$ cat src/rtl/irq_sched.sv
// irq_sched: edge-capturing interrupt scheduler driving the LEGv8 ExtIRQ/ExtIAck/ERet handshake.
// Define IRQ_ROUND_ROBIN_EN for rotating priority; the default build uses fixed priority (index 0 highest).
module irq_sched #(
    parameter int NSRC = 8,
    parameter int IDW  = 3
) (
    input  logic            clk,
    input  logic            reset,
    input  logic [NSRC-1:0] irq_src,
    input  logic            mask_we,
    input  logic [NSRC-1:0] mask_wdata,
    input  logic            ExtIAck,
    input  logic            ERet,
    output logic            ExtIRQ,
    output logic [IDW-1:0]  irq_id,
    output logic [NSRC-1:0] irq_ack,
    output logic            irq_active,
    output logic [NSRC-1:0] pending
);

    typedef enum logic [1:0] {IDLE, REQ, SERVICE} state_t;

    state_t          state;
    logic [NSRC-1:0] src_q;
    logic [NSRC-1:0] mask;
    logic [NSRC-1:0] eligible;
    logic [NSRC-1:0] edge_set;
    logic [NSRC-1:0] grant_clr;
    logic [IDW-1:0]  sel_id;
    logic [IDW-1:0]  win_id;
    logic            win_valid;

    assign edge_set  = irq_src & ~src_q;
    assign eligible  = pending & mask;
    assign grant_clr = (state == REQ && ExtIAck)
                       ? ({{(NSRC-1){1'b0}}, 1'b1} << sel_id) : '0;
    assign irq_id    = sel_id;

`ifdef IRQ_ROUND_ROBIN_EN
    logic [IDW-1:0]  rr_ptr;
    logic [NSRC-1:0] rotated;

    // Rotate so rr_ptr lands at bit 0, pick the lowest set bit, then rotate the index back.
    assign rotated = NSRC'({eligible, eligible} >> rr_ptr);

    always_comb begin
        int sum;
        win_valid = 1'b0;
        win_id    = '0;
        sum       = 0;
        for (int i = NSRC - 1; i >= 0; i--) begin
            if (rotated[i]) begin
                win_valid = 1'b1;
                sum       = int'(rr_ptr) + i;
                if (sum >= NSRC) sum = sum - NSRC;
                win_id    = IDW'(sum);
            end
        end
    end
`else
    always_comb begin
        win_valid = 1'b0;
        win_id    = '0;
        for (int i = NSRC - 1; i >= 0; i--) begin
            if (eligible[i]) begin
                win_valid = 1'b1;
                win_id    = IDW'(i);
            end
        end
    end
`endif

    // A fresh edge is OR-ed in after the grant clear so a same-cycle re-assertion survives.
    always_ff @(posedge clk or negedge reset) begin
        if (!reset) begin
            state      <= IDLE;
            ExtIRQ     <= 1'b0;
            sel_id     <= '0;
            irq_ack    <= '0;
            irq_active <= 1'b0;
            pending    <= '0;
            mask       <= '1;
            src_q      <= '0;
`ifdef IRQ_ROUND_ROBIN_EN
            rr_ptr     <= '0;
`endif
        end else begin
            src_q   <= irq_src;
            pending <= (pending & ~grant_clr) | edge_set;
            irq_ack <= '0;
            if (mask_we) mask <= mask_wdata;

            case (state)
                IDLE: begin
                    if (win_valid) begin
                        sel_id <= win_id;
                        ExtIRQ <= 1'b1;
                        state  <= REQ;
                    end
                end
                REQ: begin
                    if (ExtIAck) begin
                        irq_ack    <= grant_clr;
                        ExtIRQ     <= 1'b0;
                        irq_active <= 1'b1;
                        state      <= SERVICE;
`ifdef IRQ_ROUND_ROBIN_EN
                        rr_ptr     <= (sel_id == IDW'(NSRC - 1)) ? '0 : sel_id + 1'b1;
`endif
                    end
                end
                SERVICE: begin
                    if (ERet) begin
                        irq_active <= 1'b0;
                        state      <= IDLE;
                    end
                end
                default: state <= IDLE;
            endcase
        end
    end

endmodule

$ cat config.mk
export PLATFORM = asap7
export DESIGN_NAME = irq_sched
export DESIGN_NICKNAME = d
export VERILOG_FILES = /design/src/rtl/irq_sched.sv
export SDC_FILE = /design/constraint.sdc
export NUM_CORES = 1
export LEC_CHECK = 0
export BUFFER_PORTS_ARGS = -buffer_cell BUFx2_ASAP7_75t_R
export CORE_MARGIN = 1
export CORE_UTILIZATION = 40
export CORNER = TC
export DETAILED_ROUTE_END_ITERATION = 8
export SYNTH_ARGS = -nofsm -noshare
export SYNTH_HDL_FRONTEND = slang
export SYNTH_SLANG_ARGS = --single-unit
$ cat constraint.sdc
# times in ps, capacitances in fF
create_clock -name clk -period 360 [get_ports clk]
set_input_delay 18 -clock clk [delete_from_list [all_inputs] [get_ports clk]]
set_output_delay 18 -clock clk [all_outputs]
set_load 0.5 [all_outputs]
==> results of run 1 <==
[sequential cells by signal (all words and copies together), names as in the netlist]
name / count
irq_ack: 8
mask: 8
pending: 8
src_q: 8
ExtIRQ: 1
state: 2
irq_id: 3
irq_active: 1
[worst max-delay path, delay by kind of cell (launching register included)]
kind / cells / cell delay, ps
AND/OR/NAND/NOR: 2 / 70
AO/OA/AOI/OAI: 2 / 53
flip-flops: 1 / 81
[synth_stat cells]
master / number
NAND2x1: 9
AO21x1: 15
INVx2: 1
DFFASRHQNx1: 39
INVx3: 1
BUFx4f: 1
AOI21x1: 4
OA211x2: 1
AO32x1: 3
AND2x2: 2
OA21x2: 3
AND3x2: 6
INVx1: 25
INVx4: 1
AND3x1: 1
AO22x1: 1
NOR2x1: 10
OA22x2: 2
OAI21x1: 9
TIEHIx1: 1
OR2x2: 3
AND4x2: 2
OR4x1: 1
BUFx2: 2
OAI22x1: 4
[how the worst max path moves through the flow]
stage | slack (ps) | depth (start not counted) | end
after detailed placement | 147 | 4 | irq_id[0]
after CTS | 140 | 4 | irq_id[0]
final | 139 | 4 | irq_id[0]
after global placement | 147 | 4 | irq_id[0]
after floorplan | 158 | 4 | irq_id[0]
after global routing | 133 | 4 | irq_id[0]
[kinds of logic after synthesis]
| logic type | share of synthesized area, % |
|---|---|
| buffers and inverters | 6.522 |
| AND/OR/NAND/NOR | 12.98 |
| AO/OA/AOI/OAI | 19.08 |
| flip-flops | 61.23 |
| other | 0.1812 |
[layer usage]
layer | GRT usage, % | vias up | share of wire (%)
M7 | 0 | - | 0
M2 | 13.03 | 952 | 39
M1 | - | 694 | -
M3 | 11.55 | 87 | 49
M4 | 2.346 | 26 | 6.6
M6 | 0 | 0 | 0
M5 | 2.795 | 0 | 5.3
[power groups by stage]
stage               Combinational, uW  Sequential, uW  Clock (uW)
floorplan                        94.8             176           0
global placement                  127             184           0
detailed placement                127             184           0
CTS                               135             180        74.3
global route                      142             182        77.5
finish                            134             180        73.3
[metrics by stage]
stage / worst slack, ps / hold slack [ps] / std cells / power [uW] / utilization [%]
6_report: 139.4 / 1.048 / 332 / 387.7 / 58.57
5_1_grt: 133.2 / 0.7396 / 332 / 402.0 / 58.57
4_1_cts: 139.8 / 0.3688 / 332 / 389.4 / 58.57
3_5_place_dp: 146.6 / 25.08 / 279 / 310.7 / 51.67
3_3_place_gp: 146.8 / 24.89 / 279 / 311.2 / 51.67
2_1_floorplan: 157.9 / -8.668 / 185 / 271.2 / -
[layout make-up]
cell class	instances	area, um2
fillers	345	24.19
flip-flops and latches	39	14.78
multi-input cells	76	7.742
repair buffers	86	6.269
tie cells	39	1.706
well taps	56	1.633
inverters	28	1.312
clock buffers	6	0.5686
clock inverters	2	0.1750
[repair_timing]
action	in CTS	in global routing
hold buffers	45	0
endpoints found under the hold margin	58	0
setup buffers	0	0
==> impl_results.md, run 1 <==
* DRC viols at 0
* Cell accounting for the most synthesized area: DFFASRHQNx1
* Post-route ant nets at 0
* RSZ-0062 raised after global routing: no
* Drt wl/cell at 1.367 um
* MaxCap Viol Count at 0
* Register area share after synthesis at 61.23%
* # IOs at 42
* FMAX at 4534 MHz
* Final Net Count at 296
* Clk buf depth at 2
* Worst Hold Path EP: mask[4]
* RePlAce Congestion at 0.5109
* Largest net degree at the start of global routing at 40
* Worst-Skew Late Latency at 54 ps
* Worst-Margin Slew at 178.7 ps
* Sw Ratio at 37.56%
* Slew headroom at 44.14%
* Pleak at 0.02221 uW
* Area contributors post-synth: DFFASRHQNx1 61%, AO21x1 5.4%, INVx1 4.5%, OAI21x1 4.3%, NOR2x1 3.6%
* Pwr Density at 11340 nW/um2
* Die X at 9.769 um
* Antenna diode count at 0
* CTS sink cnt at 39
* Pint at 242.1 uW
* Worst Clk Skew at 5.561 ps
* Status: complete, no violations
* Initial Util at 41.36%
* Commonest cells after routing, fill and taps aside: 91 x BUFx2, 39 x DFFASRHQNx1, 39 x TIEHIx1, 25 x INVx1, 15 x AO21x1
* Grt ovf at 0
* Core area at 58.38 um2
* First-pass GRT wire length at 735 um
* Mapped Avg Cell Area at 0.1642 um2
* CP arrival at 259 ps
* #FFs+latches synth at 39
* Slowest CP cell: DFFASRHQNx1
* Die Area at 95.43 um2
* Worst Hold Class: input pin to register
* WL M4 at 30 um
* Detailed Route Iter0 Violations at 30
* R2r startpoint: pending[7]
* Worst path max stage delay at 81 ps
* CTS clock-pin slew for the worst setup and hold paths at 39 ps
* Setup TNS at 0 ps
* Syn Std Cell Area at 24.14 um2
* Reg2reg end: irq_id[0]
* H-tree Lvls at 2
* Combinational power share at 34.6%
* Sw Pwr at 145.6 uW
* Max-slew violations at 0
* Library cells used by synthesis at 25
* Period utilisation layout at 61.27%
* Via Count at 1759
* R2r setup slk at 139 ps
* Die Span Y at 9.769 um
* Dpl hpwl at 329.5 um
* Crit path cell chain: OAI22x1, OR4x1, NAND2x1, OA21x2
* Commonest non-fill, non-tap cell in the layout: BUFx2
* CTS tree: built
* Drt pass-1 iters at 3
* Peak supply drop at 2.043 mV
* Worst Setup SP: pending[7]
* Share of cells above drive strength 1 at 42.03%
* Crit path max fanout at 4
* M3 Wirelength at 221 um
* Seq pwr share at 46.5%
* Synth warnings at 1
* Clock network power share at 18.9%
* FP Rows at 28
* M2 wire length at 177 um
* Worst Hold Path Cells at 2
* Post-cts resize count at 0
* Final Setup Violations at 0
* Fin area at 34.19 um2
* Hold Path Origin: mask_we
* Top-area cell type share of the netlist area at 61.23%
* Dpl cell area at 30.17 um2
* Startpoint Class: register
* Crit path capture type: register
* WS Path Type: register to register
* Total wire length at 454 um
* Overall Global Routing Usage at 6.026%
* Port bufs at 41
* CTS root buffer: BUFx2
* Area Growth Syn to Fin at 41.61%
* Num CTS Buffers at 5
* Synth Instances at 147
* DR vias/cell at 5.298
* Number of global-route vias before repair at 1651
* Period minus WS final at 220.6 ps
* FF-to-FF path depth at 4
* Critical path required time at 399 ps
* Final Hold Vio Count at 0
Power figures use the tool's default switching activity.
==> run 2: changes to the inputs <==
--- a/config.mk
+++ b/config.mk
@@ -10,6 +10,7 @@
 export CORE_UTILIZATION = 40
 export CORNER = TC
 export DETAILED_ROUTE_END_ITERATION = 8
+export PLACE_DENSITY = 0.65
 export SYNTH_ARGS = -nofsm -noshare
 export SYNTH_HDL_FRONTEND = slang
 export SYNTH_SLANG_ARGS = --single-unit
==> constraint.sdc (replaced) <==
# times in ps, capacitances in fF
create_clock -name clk -period 180 [get_ports clk]
set_input_delay 9 -clock clk [delete_from_list [all_inputs] [get_ports clk]]
set_output_delay 9 -clock clk [all_outputs]
set_load 0.5 [all_outputs]
==> run 2 against run 1 <==
Clock-buffer cell count grew 1. Die area is the same. First-iteration DRC count shrank 27%. Flip-flop and latch count is the same. Final cell count grew 19%. Global-route usage grew 1.1 points. Critical endpoint is now irq_id[1]. Largest power group is now combinational cells. The run now ends with negative setup slack unresolved. Sequential share of layout area shrank 6.9 points. Non-clock buffer count grew 62. Critical path type unchanged. Wire length grew 17%. Hold slack gained 1.8 ps. Sequential power grew 87%. Design area grew 19%. Highest routed layer unchanged.
==> impl_results.md, run 2 (synthesized netlist as in run 1, its figures left out) <==
* Area Growth Syn to Fin at 68.42%
* Area occupied by multi-input gates at 8.471 um2 (+9.4%)
* MaxCap Viol Count at 0 (unchanged)
* Number of global-route vias before repair at 2019 (+22%)
* Fin area at 40.66 um2 (+19%)
* CTS root buffer: BUFx2
* First-pass GRT wire length at 870 um (+18%)
* CTS sink cnt at 39 (unchanged)
* Total wire length at 533 um (+17%)
* Die Area at 95.43 um2 (unchanged)
* Crit path capture type: register
* Port bufs at 41 (unchanged)
* Worst Clk Skew at 5.264 ps (-0.2968 ps)
* FMAX at 4980 MHz (+9.8%)
* Max-slew violations at 0 (unchanged)
* Pre-CTS WS at -14.73 ps (-161.3 ps)
* Dpl cell area at 32.95 um2 (+9.2%)
* Drt pass-1 iters at 3 (unchanged)
* WS Path Type: register to register
* Worst Hold Class: input pin to register
* RSZ-0062 raised after global routing: yes
* # IOs at 42 (unchanged)
* Period minus WS final at 200.8 ps (-19.75 ps)
* CTS clock-pin slew for the worst setup and hold paths at 36 ps (-3 ps)
* DRC viols at 0 (unchanged)
* Largest net degree at the start of global routing at 23 (-43%)
* Slew headroom at 73.10% (+29 points)
* Combinational power share at 50.0% (+15 points)
* Status: finished, violations left
* Seq pwr share at 34.2% (-12 points)
* Final Net Count at 358 (+21%)
* Grt ovf at 0 (unchanged)
* Overall Global Routing Usage at 7.175% (+1.1 points)
* Final-layout fill cell count at 300 (-13%)
* Clk buf depth at 2 (unchanged)
* Detailed Route Iter0 Violations at 22 (-27%)
* Pleak at 0.03199 uW (+44%)
* Pwr Density at 24180 nW/um2 (+110%)
* Initial Util at 41.36% (unchanged)
* Post-route ant nets at 0 (unchanged)
* Final Setup Violations at 30 (+30)
* Failing checks: negative setup slack
* Die X at 9.769 um (unchanged)
* Startpoint Class: register
* RePlAce Congestion at 0.5055 (-1.1%)
* Utilization after layout at 69.66% (+11 points)
* Commonest non-fill, non-tap cell in the layout: BUFx2
* Worst-Skew Late Latency at 53 ps (about the same)
* FP Rows at 28 (unchanged)
* Num CTS Buffers at 5 (unchanged)
* Share of cells above drive strength 1 at 55.33% (+13 points)
* Critical path required time at 217 ps (-181 ps)
* Drt wl/cell at 1.353 um (-1.1%)
* Commonest cells after routing, fill and taps aside: 94 x BUFx2, 56 x BUFx3, 39 x DFFASRHQNx1, 39 x TIEHIx1, 17 x INVx1
* Peak supply drop at 5.736 mV (+180%)
* Sw Pwr at 333.8 uW (+130%)
* CTS tree: built
* Antenna diode count at 0 (unchanged)
* Die Span Y at 9.769 um (unchanged)
* Clock network power share at 15.8% (-3.1 points)
* H-tree Lvls at 2 (unchanged)
* Worst-Margin Slew at 86.09 ps (-92.65 ps)
* Crit path max fanout at 2 (-2)
* Dpl hpwl at 362.6 um (+10%)
* Final worst slack at -20.82 ps (-160.3 ps)
* Sw Ratio at 33.95% (-3.6 points)
* Period utilisation layout at 111.6% (+50 points)
* Via Count at 2009 (+14%)
* FF+latch area at 14.78 um2 (unchanged)
* Core area at 58.38 um2 (unchanged)
* Pint at 649.4 uW (+170%)
* Final Hold Vio Count at 0 (unchanged)
* DR vias/cell at 5.099 (-3.8%)
* CP arrival at 238 ps (-21 ps)
-- run 2: changes by cell type in the layout (fill, tap and decap cells not counted), sizes merged --
cell,previous run,this run
INV,30,29
BUF,92,155
-- run 2: cell type report --
class	count	area share (%)
multi-input combinational	76	20.83
timing repair buffer	148	29.08
clock inverter	1	0.1793
tap	56	4.016
sequential	39	36.36
inverter	28	3.514
clock buffer	7	1.829
tie	39	4.195
-- run 2: worst paths after layout --
| kind | from | endpoint | slack [ps] | depth (start not counted) |
|---|---|---|---|---|
| hold / removal | irq_src[0] | src_q[0] | 3 | 4 |
| hold reg to reg | ExtIRQ | ExtIRQ | 55 | 1 |
| max in group asynchronous | reset | mask[2] | 99 | 5 |
| setup / recovery | pending[5] | irq_id[1] | -21 | 6 |
| setup reg to reg | pending[5] | irq_id[1] | -21 | 6 |
| min in group asynchronous | reset | src_q[5] | 10 | 5 |
-- run 2: routing by layer --
layer  wire length (um)  part of all wire [%]  up-vias  track usage [%]
M1                    -                     -      818                -
M2                  180                    34     1062            13.66
M3                  286                    54      101            15.86
M4                   43                   8.1       28            2.849
M5                   22                   4.1        0            2.533
M6                    0                     0        0                0
M7                    0                     0        -                0
-- run 2: through the flow --
stage	hold slack (ps)	power (uW)	instances	setup TNS, ps
final	2.811	983.2	394	-427.0
after global routing	0.5936	1017	394	-595.1
after CTS	0.6307	944.2	385	-410.5
after detailed placement	16.04	708.0	310	-164.0
after global placement	15.90	707.9	310	-125.2
after floorplan	-17.67	543.8	185	-155.2
-- run 2: what timing repair did --
| action | 4_1_cts | 5_1_grt |
|---|---|---|
| cloned | 0 | 0 |
| setup endpoints to repair | 31 | 34 |
| pin swaps | 11 | 4 |
| resized for setup | 23 | 4 |
| setup buffers | 10 | 9 |
| endpoints found under the hold margin | 45 | 1 |
| hold buffers | 57 | 1 |
-- run 2: worst max-delay path, stage by stage (launching register included) --
cell	delay, ps
DFFASRHQNx1	68
BUFx3	23
OAI22x1	13
BUFx3	24
AO21x1	20
AO32x1	28
INVx1	9
-- run 2: power by group through the flow --
stage	clock network, uW	registers (uW)	logic [uW]
4_1_cts	157	336	451
5_1_grt	164	340	513
2_1_floorplan	0	353	191
3_3_place_gp	0	352	356
3_5_place_dp	0	353	355
6_report	155	337	492
